## config.mk

```make
export PLATFORM = asap7
export DESIGN_NAME = trdb_branch_map
export DESIGN_NICKNAME = d
export VERILOG_FILES = /design/src/rtl/trdb_branch_map.sv
export SDC_FILE = /design/constraint.sdc
export NUM_CORES = 1
export LEC_CHECK = 0
export BUFFER_PORTS_ARGS = -buffer_cell BUFx4_ASAP7_75t_R
export CAP_MARGIN = 20
export CORE_ASPECT_RATIO = 1.4
export CORE_MARGIN = 1.5
export CORE_UTILIZATION = 49
export CORNER = WC
export DETAILED_ROUTE_END_ITERATION = 8
export PLACE_DENSITY = 0.86
export SLEW_MARGIN = 20
export SYNTH_ARGS = -nofsm -noshare
export SYNTH_HDL_FRONTEND = slang
export SYNTH_SLANG_ARGS = --single-unit
```

## constraint.sdc

```tcl
# times in ps, capacitances in fF
create_clock -name clk_i -period 290 [get_ports clk_i]
set_clock_uncertainty 5 [all_clocks]
set_input_delay 43.5 -clock clk_i [delete_from_list [all_inputs] [get_ports clk_i]]
set_output_delay 43.5 -clock clk_i [all_outputs]
set_load 1 [all_outputs]
```

## src/rtl/trdb_branch_map.sv

```systemverilog
// rtl/trdb_branch_map.sv - taken/not-taken branch map feeding the packet-format selector
module trdb_branch_map #(
    parameter int MAX_BRANCHES = 31,
    parameter int CNT_W        = 5
) (
    input  logic                    clk_i,
    input  logic                    rst_ni,
    input  logic                    valid_i,
    input  logic                    is_branch_i,
    input  logic                    branch_taken_i,
    input  logic                    flush_i,
    output logic [MAX_BRANCHES-1:0] map_o,
    output logic [CNT_W-1:0]        branches_o,
    output logic                    empty_o,
    output logic                    full_o,
    output logic                    overflow_o
);

    logic [MAX_BRANCHES-1:0] map_d, map_q;
    logic [CNT_W-1:0]        branches_d, branches_q;
    logic                    overflow_d, overflow_q;
    logic                    rec;
    logic                    full;
    logic [MAX_BRANCHES-1:0] new_bit;

    assign rec     = valid_i & is_branch_i;
    assign full    = (branches_q == CNT_W'(MAX_BRANCHES));
    // E-trace encodes not-taken as 1
    assign new_bit = {{(MAX_BRANCHES-1){1'b0}}, ~branch_taken_i};

    always_comb begin
        map_d      = map_q;
        branches_d = branches_q;
        overflow_d = 1'b0;
        if (flush_i) begin
            // the flushed contents belong to the packet just emitted
            map_d      = rec ? new_bit : '0;
            branches_d = rec ? CNT_W'(1) : '0;
        end else if (rec) begin
            if (full) begin
                overflow_d = 1'b1;
            end else begin
                map_d      = map_q | (new_bit << branches_q);
                branches_d = branches_q + CNT_W'(1);
            end
        end
    end

    always_ff @(posedge clk_i or negedge rst_ni) begin
        if (!rst_ni) begin
            map_q      <= '0;
            branches_q <= '0;
            overflow_q <= 1'b0;
        end else begin
            map_q      <= map_d;
            branches_q <= branches_d;
            overflow_q <= overflow_d;
        end
    end

    assign map_o      = map_q;
    assign branches_o = branches_q;
    assign overflow_o = overflow_q;
    assign empty_o    = (branches_q == '0);
    assign full_o     = full;

endmodule

```

==> metrics.txt, run 1 <==
status=finished, violations left; failing checks=setup timing; first-pass GRT wire length=1064 um; Post-Syn Area=26.20 um^2; setup TNS=-2884 ps; DIE AREA=107.0 um^2; Adder-Cell Fraction of Synth Area=0; final core utilization=0.8594; largest family of logic cells by synthesized area=compound AO/OA/AOI/OAI gates; routed via count=2420; setup ws final=-95.36 ps; Hold Fails Final Rpt=0; Area growth, synth to finish=69.01%; Die Wd=9.180 um; actual slew at the worst max-slew pin=103.3 ps; placed cells=321; setup violators final=45; CTS tree=built; count of state elements after synthesis=37; Post-Route WL=749 um; unrepaired setup endpoints after global routing=true; post-DP HPWL=424 um; standard-cell rows=31; Crit. End Element=flop; Port Buffers=44; DRC viols=0; final max-slew violation count=0; DRT iter0 DRCs=41; share of layout cells above drive strength 1=0.5089; root buf cell=BUFx2; post-route clock period utilization=1.329; CTS max path bufs=2; Worst-Skew Late Latency=79 ps; crit path launch type=flop; maximum clock frequency=2595 MHz; Synth cell types=24; Mean Syn Cell Area=0.1560 um^2; # IOs=45; most common cell after layout, fill and taps aside=BUFx2; Die Y=11.65 um; peak supply drop=1.395 mV; minimum clock period=385.4 ps; max cap viols=0; Worst EP required=334 ps; Crit Path Category=reg2reg; Leakage=665.6 nW; Pre-antenna DRT Iters=2; crit-path max FO=4; largest net degree at the start of global routing=24; simple-gate share of the synthesized area=0.1391; Placer Congestion=0.5084; crit path DAT=429 ps; Congestion Overflow GR=0; yosys synthesis warning count=1; compound-cell area share of the yosys netlist=0.2031; Power Dens Cells=4255 mW/mm^2; total core area=51.53 um^2; Hold Path Class=in2async; vias in the first global route=2107; Layout Cells excl Fill=400; vias per std cell=6.050; H-tree depth=2; sequential fraction of the synthesis area=0.5353; initial cell density of the core=0.5085; clock tree sinks=37; Post-DRT Antenna Nets=0; XOR/XNOR Fraction of Synth Area=0; GRT Total Usage=0.07732; synthesized instance count=168; Max-slew headroom=0.6771; CTS clock-pin slew for the worst setup and hold paths=48 ps; CTS buffer count=5; n_diodes=0; post-layout net count=343; Wirelength per Cell=1.873 um; commonest cells after routing, fill and taps aside=BUFx2, DFFASRHQNx1, TIEHIx1
-- layout make-up --
| class | instances | area (um^2) |
|---|---|---|
| clock buffers | 8 | 0.8456 |
| fillers | 181 | 7.246 |
| inverters | 39 | 1.895 |
| multi-input cells | 75 | 9.550 |
| flip-flops and latches | 37 | 14.03 |
| well taps | 62 | 1.808 |
| tie cells | 37 | 1.618 |
| repair buffers | 142 | 14.54 |
-- power by group --
group | switching, W | internal, W
Sequential | 0.000000746 | 0.0000663
Clock | 0.0000386 | 0.0000389
Combinational | 0.0000220 | 0.0000211
Total | 0.0000614 | 0.000126
-- flip-flops by register name, indices dropped and copies added, names as in the netlist --
signal	count
overflow_o	1
branches_o	5
map_o	31
-- per-layer routing --
| layer | vias up | part of all wire | track usage | wire length [um] |
|---|---|---|---|---|
| M1 | 863 | - | - | - |
| M4 | 25 | 0.11 | 0.02912 | 84 |
| M7 | - | 0 | 0 | 0 |
| M3 | 194 | 0.54 | 0.1721 | 402 |
| M5 | 0 | 0.028 | 0.01877 | 21 |
| M6 | 0 | 0 | 0 | 0 |
| M2 | 1338 | 0.32 | 0.1533 | 241 |
-- final timing paths --
kind,start,endpoint,slack (ps),cells after the start
min reg2reg,map_o[16],map_o[16],96,2
max,branches_o[0],map_o[15],-95,5
min in group clk_i,branch_taken_i,map_o[0],18,3
max reg2reg,branches_o[0],map_o[15],-95,5
max in group asynchronous,rst_ni,map_o[8],155,4
min,rst_ni,map_o[29],10,3
-- synthesized netlist by cell type (all sizes together) --
cell       instances  area, um^2
AND2               2      0.1750
BUF               16       1.400
OA211              2      0.2333
NOR3               1      0.1604
AND3               2      0.1750
OA21               3      0.3062
OR2                2      0.2624
AOI21              5      0.5832
OR3                9      0.7873
NAND2              1     0.08748
TIEHI              1     0.04374
DFFASRHQN         37       14.03
OAI22             28       4.082
OR5                1      0.1166
AND5               1      0.1166
OAI21              1      0.1166
NAND3              1      0.1604
OR4               14       1.429
INV               39       1.764
NOR2               2      0.1750
-- logic make-up (layout without fill, tap and decap cells) --
logic type / count (synthesis) / in the layout
buffers and inverters: 55 / 189
AO/OA/AOI/OAI: 39 / 39
AND/OR/NAND/NOR: 36 / 36
other: 1 / 37
flip-flops: 37 / 37
-- critical path, cell delays in order (launching register included) --
cell and delay, ps:
DFFASRHQNx1 113, BUFx3 50, BUFx6f 30, OR4x1 70, OR4x1 67, AOI21x1 21
-- stage by stage --
stage	power, W	instance area (um^2)	setup slack (ps)	hold WS (ps)
3_5_place_dp	0.00009788	35.09	-33.22	73.25
2_1_floorplan	0.00008795	27.98	-36.06	10.25
3_3_place_gp	0.00009771	35.09	-30.58	73.11
6_report	0.0001884	44.28	-95.36	10.38
5_1_grt	0.0001940	44.28	-105.8	4.299
4_1_cts	0.0001809	41.41	-86.27	8.550
-- timing repair --
action | 4_1_cts | 5_1_grt
setup endpoints to repair | 73 | 76
setup buffers | 50 | 22
hold endpoints to repair | 37 | 0
pin swaps | 25 | 22
hold buffers | 3 | 0
gates resized for setup | 61 | 54
Power figures use the tool's default switching activity.
==> run 2: changes to the inputs <==
--- a/config.mk
+++ b/config.mk
@@ -6,13 +6,12 @@
 export NUM_CORES = 1
 export LEC_CHECK = 0
 export BUFFER_PORTS_ARGS = -buffer_cell BUFx4_ASAP7_75t_R
-export CAP_MARGIN = 20
 export CORE_ASPECT_RATIO = 1.4
 export CORE_MARGIN = 1.5
-export CORE_UTILIZATION = 49
+export CORE_UTILIZATION = 54
 export CORNER = WC
 export DETAILED_ROUTE_END_ITERATION = 8
-export PLACE_DENSITY = 0.86
+export PLACE_DENSITY = 0.89
 export SLEW_MARGIN = 20
 export SYNTH_ARGS = -nofsm -noshare
 export SYNTH_HDL_FRONTEND = slang
==> constraint.sdc (replaced) <==
# times in ps, capacitances in fF
create_clock -name clk_i -period 370 [get_ports clk_i]
set_clock_uncertainty 5 [all_clocks]
set_input_delay 55.5 -clock clk_i [delete_from_list [all_inputs] [get_ports clk_i]]
set_output_delay 55.5 -clock clk_i [all_outputs]
set_load 1 [all_outputs]
==> run 2 against run 1 <==
Effect of this change:
- the run still ends with setup timing unresolved
- critical path type is now reg2out
- cell count down 18%
- setup slack better by 91 ps
- via count shrank 19%
- non-clock buffer count is 71 lower
- global-route usage fell by 1.0 points
- critical endpoint is now full_o
==> metrics.txt, run 2 (synthesis results as in run 1) <==
final max-slew violation count=0 (unchanged); FF-to-FF End=map_o[29]; multi-input combinational cell area=9.215 um^2 (-3.5%); clock tree sinks=37 (unchanged); total core area=47.24 um^2 (-8.3%); Wirelength per Cell=1.679 um (-10%); CTS clock-pin slew for the worst setup and hold paths=50 ps (+2 ps); failing checks=setup timing; Reg2Reg Depth=5 (unchanged); CTS max path bufs=2 (unchanged); GRT Total Usage=0.06690 (-0.01042); post-DP HPWL=389.9 um (-8.0%); Worst-Skew Late Latency=77 ps (about the same); CP top delay family=flip-flops; DRT iter0 DRCs=19 (-54%); Max-slew headroom=0.5304 (-0.1467); Worst EP required=310 ps (-24 ps); worst-path cell chain=OR2x6 > NOR2x2 > BUFx6f; n_diodes=0 (unchanged); Net Sw Frac=0.3243 (-0.001497); Congestion Overflow GR=0 (unchanged); Slowest-stage cell, CP=DFFASRHQNx1; setup TNS=-6.887 ps (+2877 ps); final core utilization=0.7620 (-0.09733); largest net degree at the start of global routing=38 (+58%); Layout Cells excl Fill=327 (-18%); initial cell density of the core=0.5546 (+0.04615); Hold Path Class=in2async; Hold Fails Final Rpt=0 (unchanged); Die Wd=8.886 um (-3.2%); crit path DAT=314 ps (-115 ps); r2r startpoint=branches_o[0]; vias per std cell=6.018 (-0.52%); WP depth=3 (-2); reg2reg setup slack=0.2 ps (+96 ps); crit path launch type=flop; share of layout cells above drive strength 1=0.3596 (-0.1493); Reg area=14.03 um^2 (unchanged); Fill cells=223 (+23%); internal power=0.00009159 W (-28%); Die Y=11.24 um (-3.5%); status=finished, violations left; actual slew at the worst max-slew pin=150.3 ps (+46.94 ps); first-pass GRT wire length=850 um (-20%); DIE AREA=99.88 um^2 (-6.6%); Buffers & Inverters on Critical Path=1 (-1); M3 wire length=303 um (-25%); Area growth, synth to finish=37.40%; Port Buffers=44 (unchanged); top sig layer=M5; Post-Route WL=549 um (-27%); clock share of power=0.439 (+0.027); post-layout net count=272 (-21%); Crit Path Category=reg2out; CTS buffer count=5 (unchanged); most common cell after layout, fill and taps aside=BUFx4; setup violators final=3 (-93%); Crit. End Element=output port; minimum clock period=374.8 ps; maximum clock frequency=2668 MHz; Leakage=450.5 nW (-32%); routed via count=1968 (-19%); vias in the first global route=1831 (-13%); # IOs=45 (unchanged); Pwr Total=0.0001362 W (-28%); crit path capture=full_o; Power Dens Cells=3784 mW/mm^2 (-11%); setup ws final=-4.806 ps (+90.56 ps); slowest stage delay, CP=136 ps (+23 ps); max cap viols=0 (unchanged); start point of the critical path=branches_o[0]; root buf cell=BUFx2; post-route clock period utilization=1.013; Post-DRT Antenna Nets=0 (unchanged); CTS tree=built; P_sw=0.00004417 W (-28%); Pre-antenna DRT Iters=2 (unchanged); Placer Congestion=0.5005 (-1.6%); unrepaired setup endpoints after global routing=true; commonest cells after routing, fill and taps aside=BUFx4, DFFASRHQNx1, TIEHIx1; crit-path max FO=6 (+2); placed cells=301 (-6.2%); peak supply drop=2.457 mV (+76%); H-tree depth=2 (unchanged); DRC viols=0 (unchanged); Seq pwr share=0.390 (+0.034); M2 WL=171 um (-29%); standard-cell rows=30 (-3.2%); M4 WL=56 um (-33%); Comb pwr share=0.171 (-0.061); max reg flops=31 (unchanged)
## run 2: final cells by class
type,count,share of cell area
clock buffers,8,0.02349
multi-input cells,75,0.2560
well taps,60,0.04860
repair buffers,71,0.1875
inverters,39,0.04982
flip-flops and latches,37,0.3896
tie cells,37,0.04496
## run 2: worst min-delay path by stage
stage	end	from	slack, ps	cells past startpoint
3_5_place_dp	map_o[16]	map_o[16]	79	1
5_1_grt	map_o[25]	rst_ni	12	2
4_1_cts	branches_o[4]	flush_i	2	2
2_1_floorplan	branches_o[0]	rst_ni	22	0
6_report	map_o[25]	rst_ni	10	2
3_3_place_gp	map_o[16]	map_o[16]	77	1
## run 2: through the flow
step	hold WS [ps]	worst slack (ps)	area [um^2]
after floorplan	22.25	35.21	27.77
after global placement	76.84	31.48	33.27
after detailed placement	79.38	30.61	33.27
after CTS	2.291	-1.394	35.20
after global routing	11.58	-15.27	36.00
final	10.29	-4.806	36.00
## run 2: worst register-to-register path, stage delays in order, from the launching register on
cell and delay, ps:
DFFASRHQNx1 131, BUFx2 47, BUFx2 31, NOR2x1 27, OR3x1 66, OAI22x1 30
## run 2: what timing repair did
item | in CTS | in global routing
cloned | 0 | 0
pin swaps | 2 | 5
resized for setup | 5 | 14
setup endpoints to repair | 5 | 12
hold buffers | 1 | 1
setup buffers | 10 | 6
endpoints found under the hold margin | 37 | 2
## run 2: metal layers
metal  vias up  GRT usage
M3         139     0.1480
M5           0    0.01938
M4          32    0.02732
M6           0          0
M7           -          0
M1         722          -
M2        1075     0.1295
## run 2: power by group through the flow
stage	Combinational [W]	Sequential [W]	Clock, W
floorplan	0.0000144	0.0000542	0
global placement	0.0000186	0.0000552	0
detailed placement	0.0000187	0.0000552	0
CTS	0.0000208	0.0000531	0.0000597
global route	0.0000244	0.0000532	0.0000621
finish	0.0000233	0.0000532	0.0000598
==> run 3: changes to the inputs <==
--- a/config.mk
+++ b/config.mk
@@ -6,12 +6,14 @@
 export NUM_CORES = 1
 export LEC_CHECK = 0
 export BUFFER_PORTS_ARGS = -buffer_cell BUFx4_ASAP7_75t_R
+export CELL_PAD_IN_SITES_DETAIL_PLACEMENT = 0
+export CELL_PAD_IN_SITES_GLOBAL_PLACEMENT = 1
 export CORE_ASPECT_RATIO = 1.4
 export CORE_MARGIN = 1.5
-export CORE_UTILIZATION = 54
+export CORE_UTILIZATION = 44
 export CORNER = WC
 export DETAILED_ROUTE_END_ITERATION = 8
-export PLACE_DENSITY = 0.89
+export PLACE_DENSITY = 0.9
 export SLEW_MARGIN = 20
 export SYNTH_ARGS = -nofsm -noshare
 export SYNTH_HDL_FRONTEND = slang
==> run 3 against run 2 <==
Effect of this change:
- the run still ends with setup timing unresolved
- sequential power shrank 1%
- design area shrank 1.2%
- fmax grew 0.55%
- sequential cell count is the same
- clock power shrank 25%
- highest routed layer unchanged
- critical path depth grew 1
- sequential share of layout area grew 0.46 points
- critical path type unchanged
==> metrics.txt, run 3 (synthesis results as in run 1) <==
Wirelength per Cell=1.674 um (-0.30%); # IOs=45 (unchanged); Pre-antenna DRT Iters=4 (+2); vias in the first global route=1779 (-2.8%); share of layout cells above drive strength 1=0.3473 (-0.01222); routed via count=1878 (-4.6%); CTS buffer count=5 (unchanged); failing checks=setup timing; initial cell density of the core=0.4538 (-0.1008); Pwr Total=0.0001196 W (-12%); reg2reg setup slack=-1 ps (about the same); Worst EP required=310 ps (about the same); Hold Fails Final Rpt=0 (unchanged); r2r startpoint=branches_o[0]; post-DP HPWL=402 um (+3.1%); placed cells=305 (+1.3%); maximum clock frequency=2683 MHz (+0.55%); Layout Cells excl Fill=328 (+0.31%); placed instance area=33.30 um^2 (about the same); Net Sw Frac=0.3524 (+0.02816); GRT Total Usage=0.06051 (-0.006388); DRC viols=0 (unchanged); peak supply drop=1.240 mV (-50%); total core area=57.74 um^2 (+22%); CTS max path bufs=2 (unchanged); Post-DRT Antenna Nets=0 (unchanged); setup ws final=-2.748 ps (+2.058 ps); Seq pwr share=0.440 (+0.050); setup TNS=-5.358 ps (+1.529 ps); start point of the critical path=branches_o[0]; crit path DAT=312 ps (-2 ps); crit-path max FO=7 (+1); Reg2Reg Depth=5 (unchanged); largest net degree at the start of global routing=38 (unchanged); Fill cells=334 (+50%); unrepaired setup endpoints after global routing=true; DRT iter0 DRCs=51 (+32); FF-to-FF End=map_o[23]; Power Dens Cells=3361 mW/mm^2 (-11%); post-route clock period utilization=1.007 (-0.005562); final max-slew violation count=0 (unchanged); multi-input combinational cell area=9.215 um^2 (unchanged); crit path capture=full_o; status=finished, violations left; max reg flops=31 (unchanged); P_sw=0.00004214 W (-4.6%); Worst-Skew Late Latency=76 ps (about the same); Hold Path Class=in2async; Leakage=439.8 nW (-2.4%); Area growth, synth to finish=35.78%; first-pass GRT wire length=893 um (+5.1%); most common cell after layout, fill and taps aside=BUFx4; Die Wd=9.521 um (+7.1%); vias per std cell=5.726 (-4.9%); Port Buffers=44 (unchanged); max cap viols=0 (unchanged); final instance area=35.58 um^2 (-1.2%); clock tree sinks=37 (unchanged); DIE AREA=115.5 um^2 (+16%); setup violators final=4 (+1); CTS clock-pin slew for the worst setup and hold paths=49 ps (about the same); standard-cell rows=33 (+10%); minimum clock period=372.7 ps (-2.058 ps); root buf cell=BUFx2; Max-slew headroom=0.5366 (+0.006153); internal power=0.00007700 W (-16%); actual slew at the worst max-slew pin=148.3 ps (-1.969 ps); CTS tree=built; Crit Path Category=reg2out; Comb pwr share=0.185 (+0.014); Crit. End Element=output port; pre-CTS setup slack=25.25 ps (-5.355 ps); H-tree depth=2 (unchanged); post-layout net count=267 (-1.8%); commonest cells after routing, fill and taps aside=BUFx4, DFFASRHQNx1, TIEHIx1; Congestion Overflow GR=0 (unchanged); clock share of power=0.375 (-0.064); Die Y=12.13 um (+7.9%); Post-Route WL=549 um (unchanged); Placer Congestion=0.5187 (+3.6%); Reg area=14.03 um^2 (unchanged); n_diodes=0 (unchanged); crit path launch type=flop
-- run 3: per-layer routing --
| layer | GRT usage | vias up | wire [um] |
|---|---|---|---|
| M7 | 0 | - | 0 |
| M6 | 0 | 0 | 0 |
| M5 | 0.01849 | 0 | 19 |
| M4 | 0.02111 | 28 | 42 |
| M3 | 0.1287 | 113 | 296 |
| M2 | 0.1261 | 1025 | 190 |
| M1 | - | 712 | - |
-- run 3: final cells by class --
| cell class | count | area share |
|---|---|---|
| Sequential cell | 37 | 0.3943 |
| Multi-Input combinational cell | 75 | 0.2590 |
| Timing Repair Buffer | 66 | 0.1799 |
| Tap cell | 66 | 0.05410 |
| Inverter | 39 | 0.05082 |
| Tie cell | 37 | 0.04549 |
| Clock buffer | 8 | 0.01639 |
-- run 3: worst min-delay path by stage --
stage / startpoint / endpoint / slack [ps] / depth (start not counted)
after floorplan: rst_ni / branches_o[0] / 22 / 0
after global placement: map_o[6] / map_o[6] / 77 / 1
after detailed placement: map_o[6] / map_o[6] / 79 / 1
after CTS: flush_i / map_o[20] / 5 / 2
after global routing: flush_i / map_o[21] / 3 / 2
final: rst_ni / map_o[26] / 9 / 2
-- run 3: power by group through the flow --
| stage | combinational, W | sequential (W) | clock, W |
|---|---|---|---|
| 2_1_floorplan | 0.0000144 | 0.0000542 | 0 |
| 3_3_place_gp | 0.0000185 | 0.0000552 | 0 |
| 3_5_place_dp | 0.0000184 | 0.0000552 | 0 |
| 4_1_cts | 0.0000216 | 0.0000526 | 0.0000454 |
| 5_1_grt | 0.0000234 | 0.0000526 | 0.0000480 |
| 6_report | 0.0000222 | 0.0000526 | 0.0000449 |
-- run 3: per-stage QoR --
stage | utilization | hold WS [ps]
2_1_floorplan | - | 22.25
3_3_place_gp | 0.5768 | 77.43
3_5_place_dp | 0.5768 | 78.60
4_1_cts | 0.6101 | 5.214
5_1_grt | 0.6162 | 3.412
6_report | 0.6162 | 8.925
-- run 3: timing repair --
action / CTS / global route
setup buffers: 11 / 5
resized for setup: 10 / 4
setup endpoints to repair: 4 / 16
hold buffers: 1 / 0
pin swaps: 2 / 6
hold endpoints to repair: 37 / 0
-- run 3: worst max-delay path, cell delays in order (launching register included) --
cell and delay [ps]:
DFFASRHQNx1 108, BUFx6f 41, OR2x6 42, NOR2x2 17, BUFx6f 26
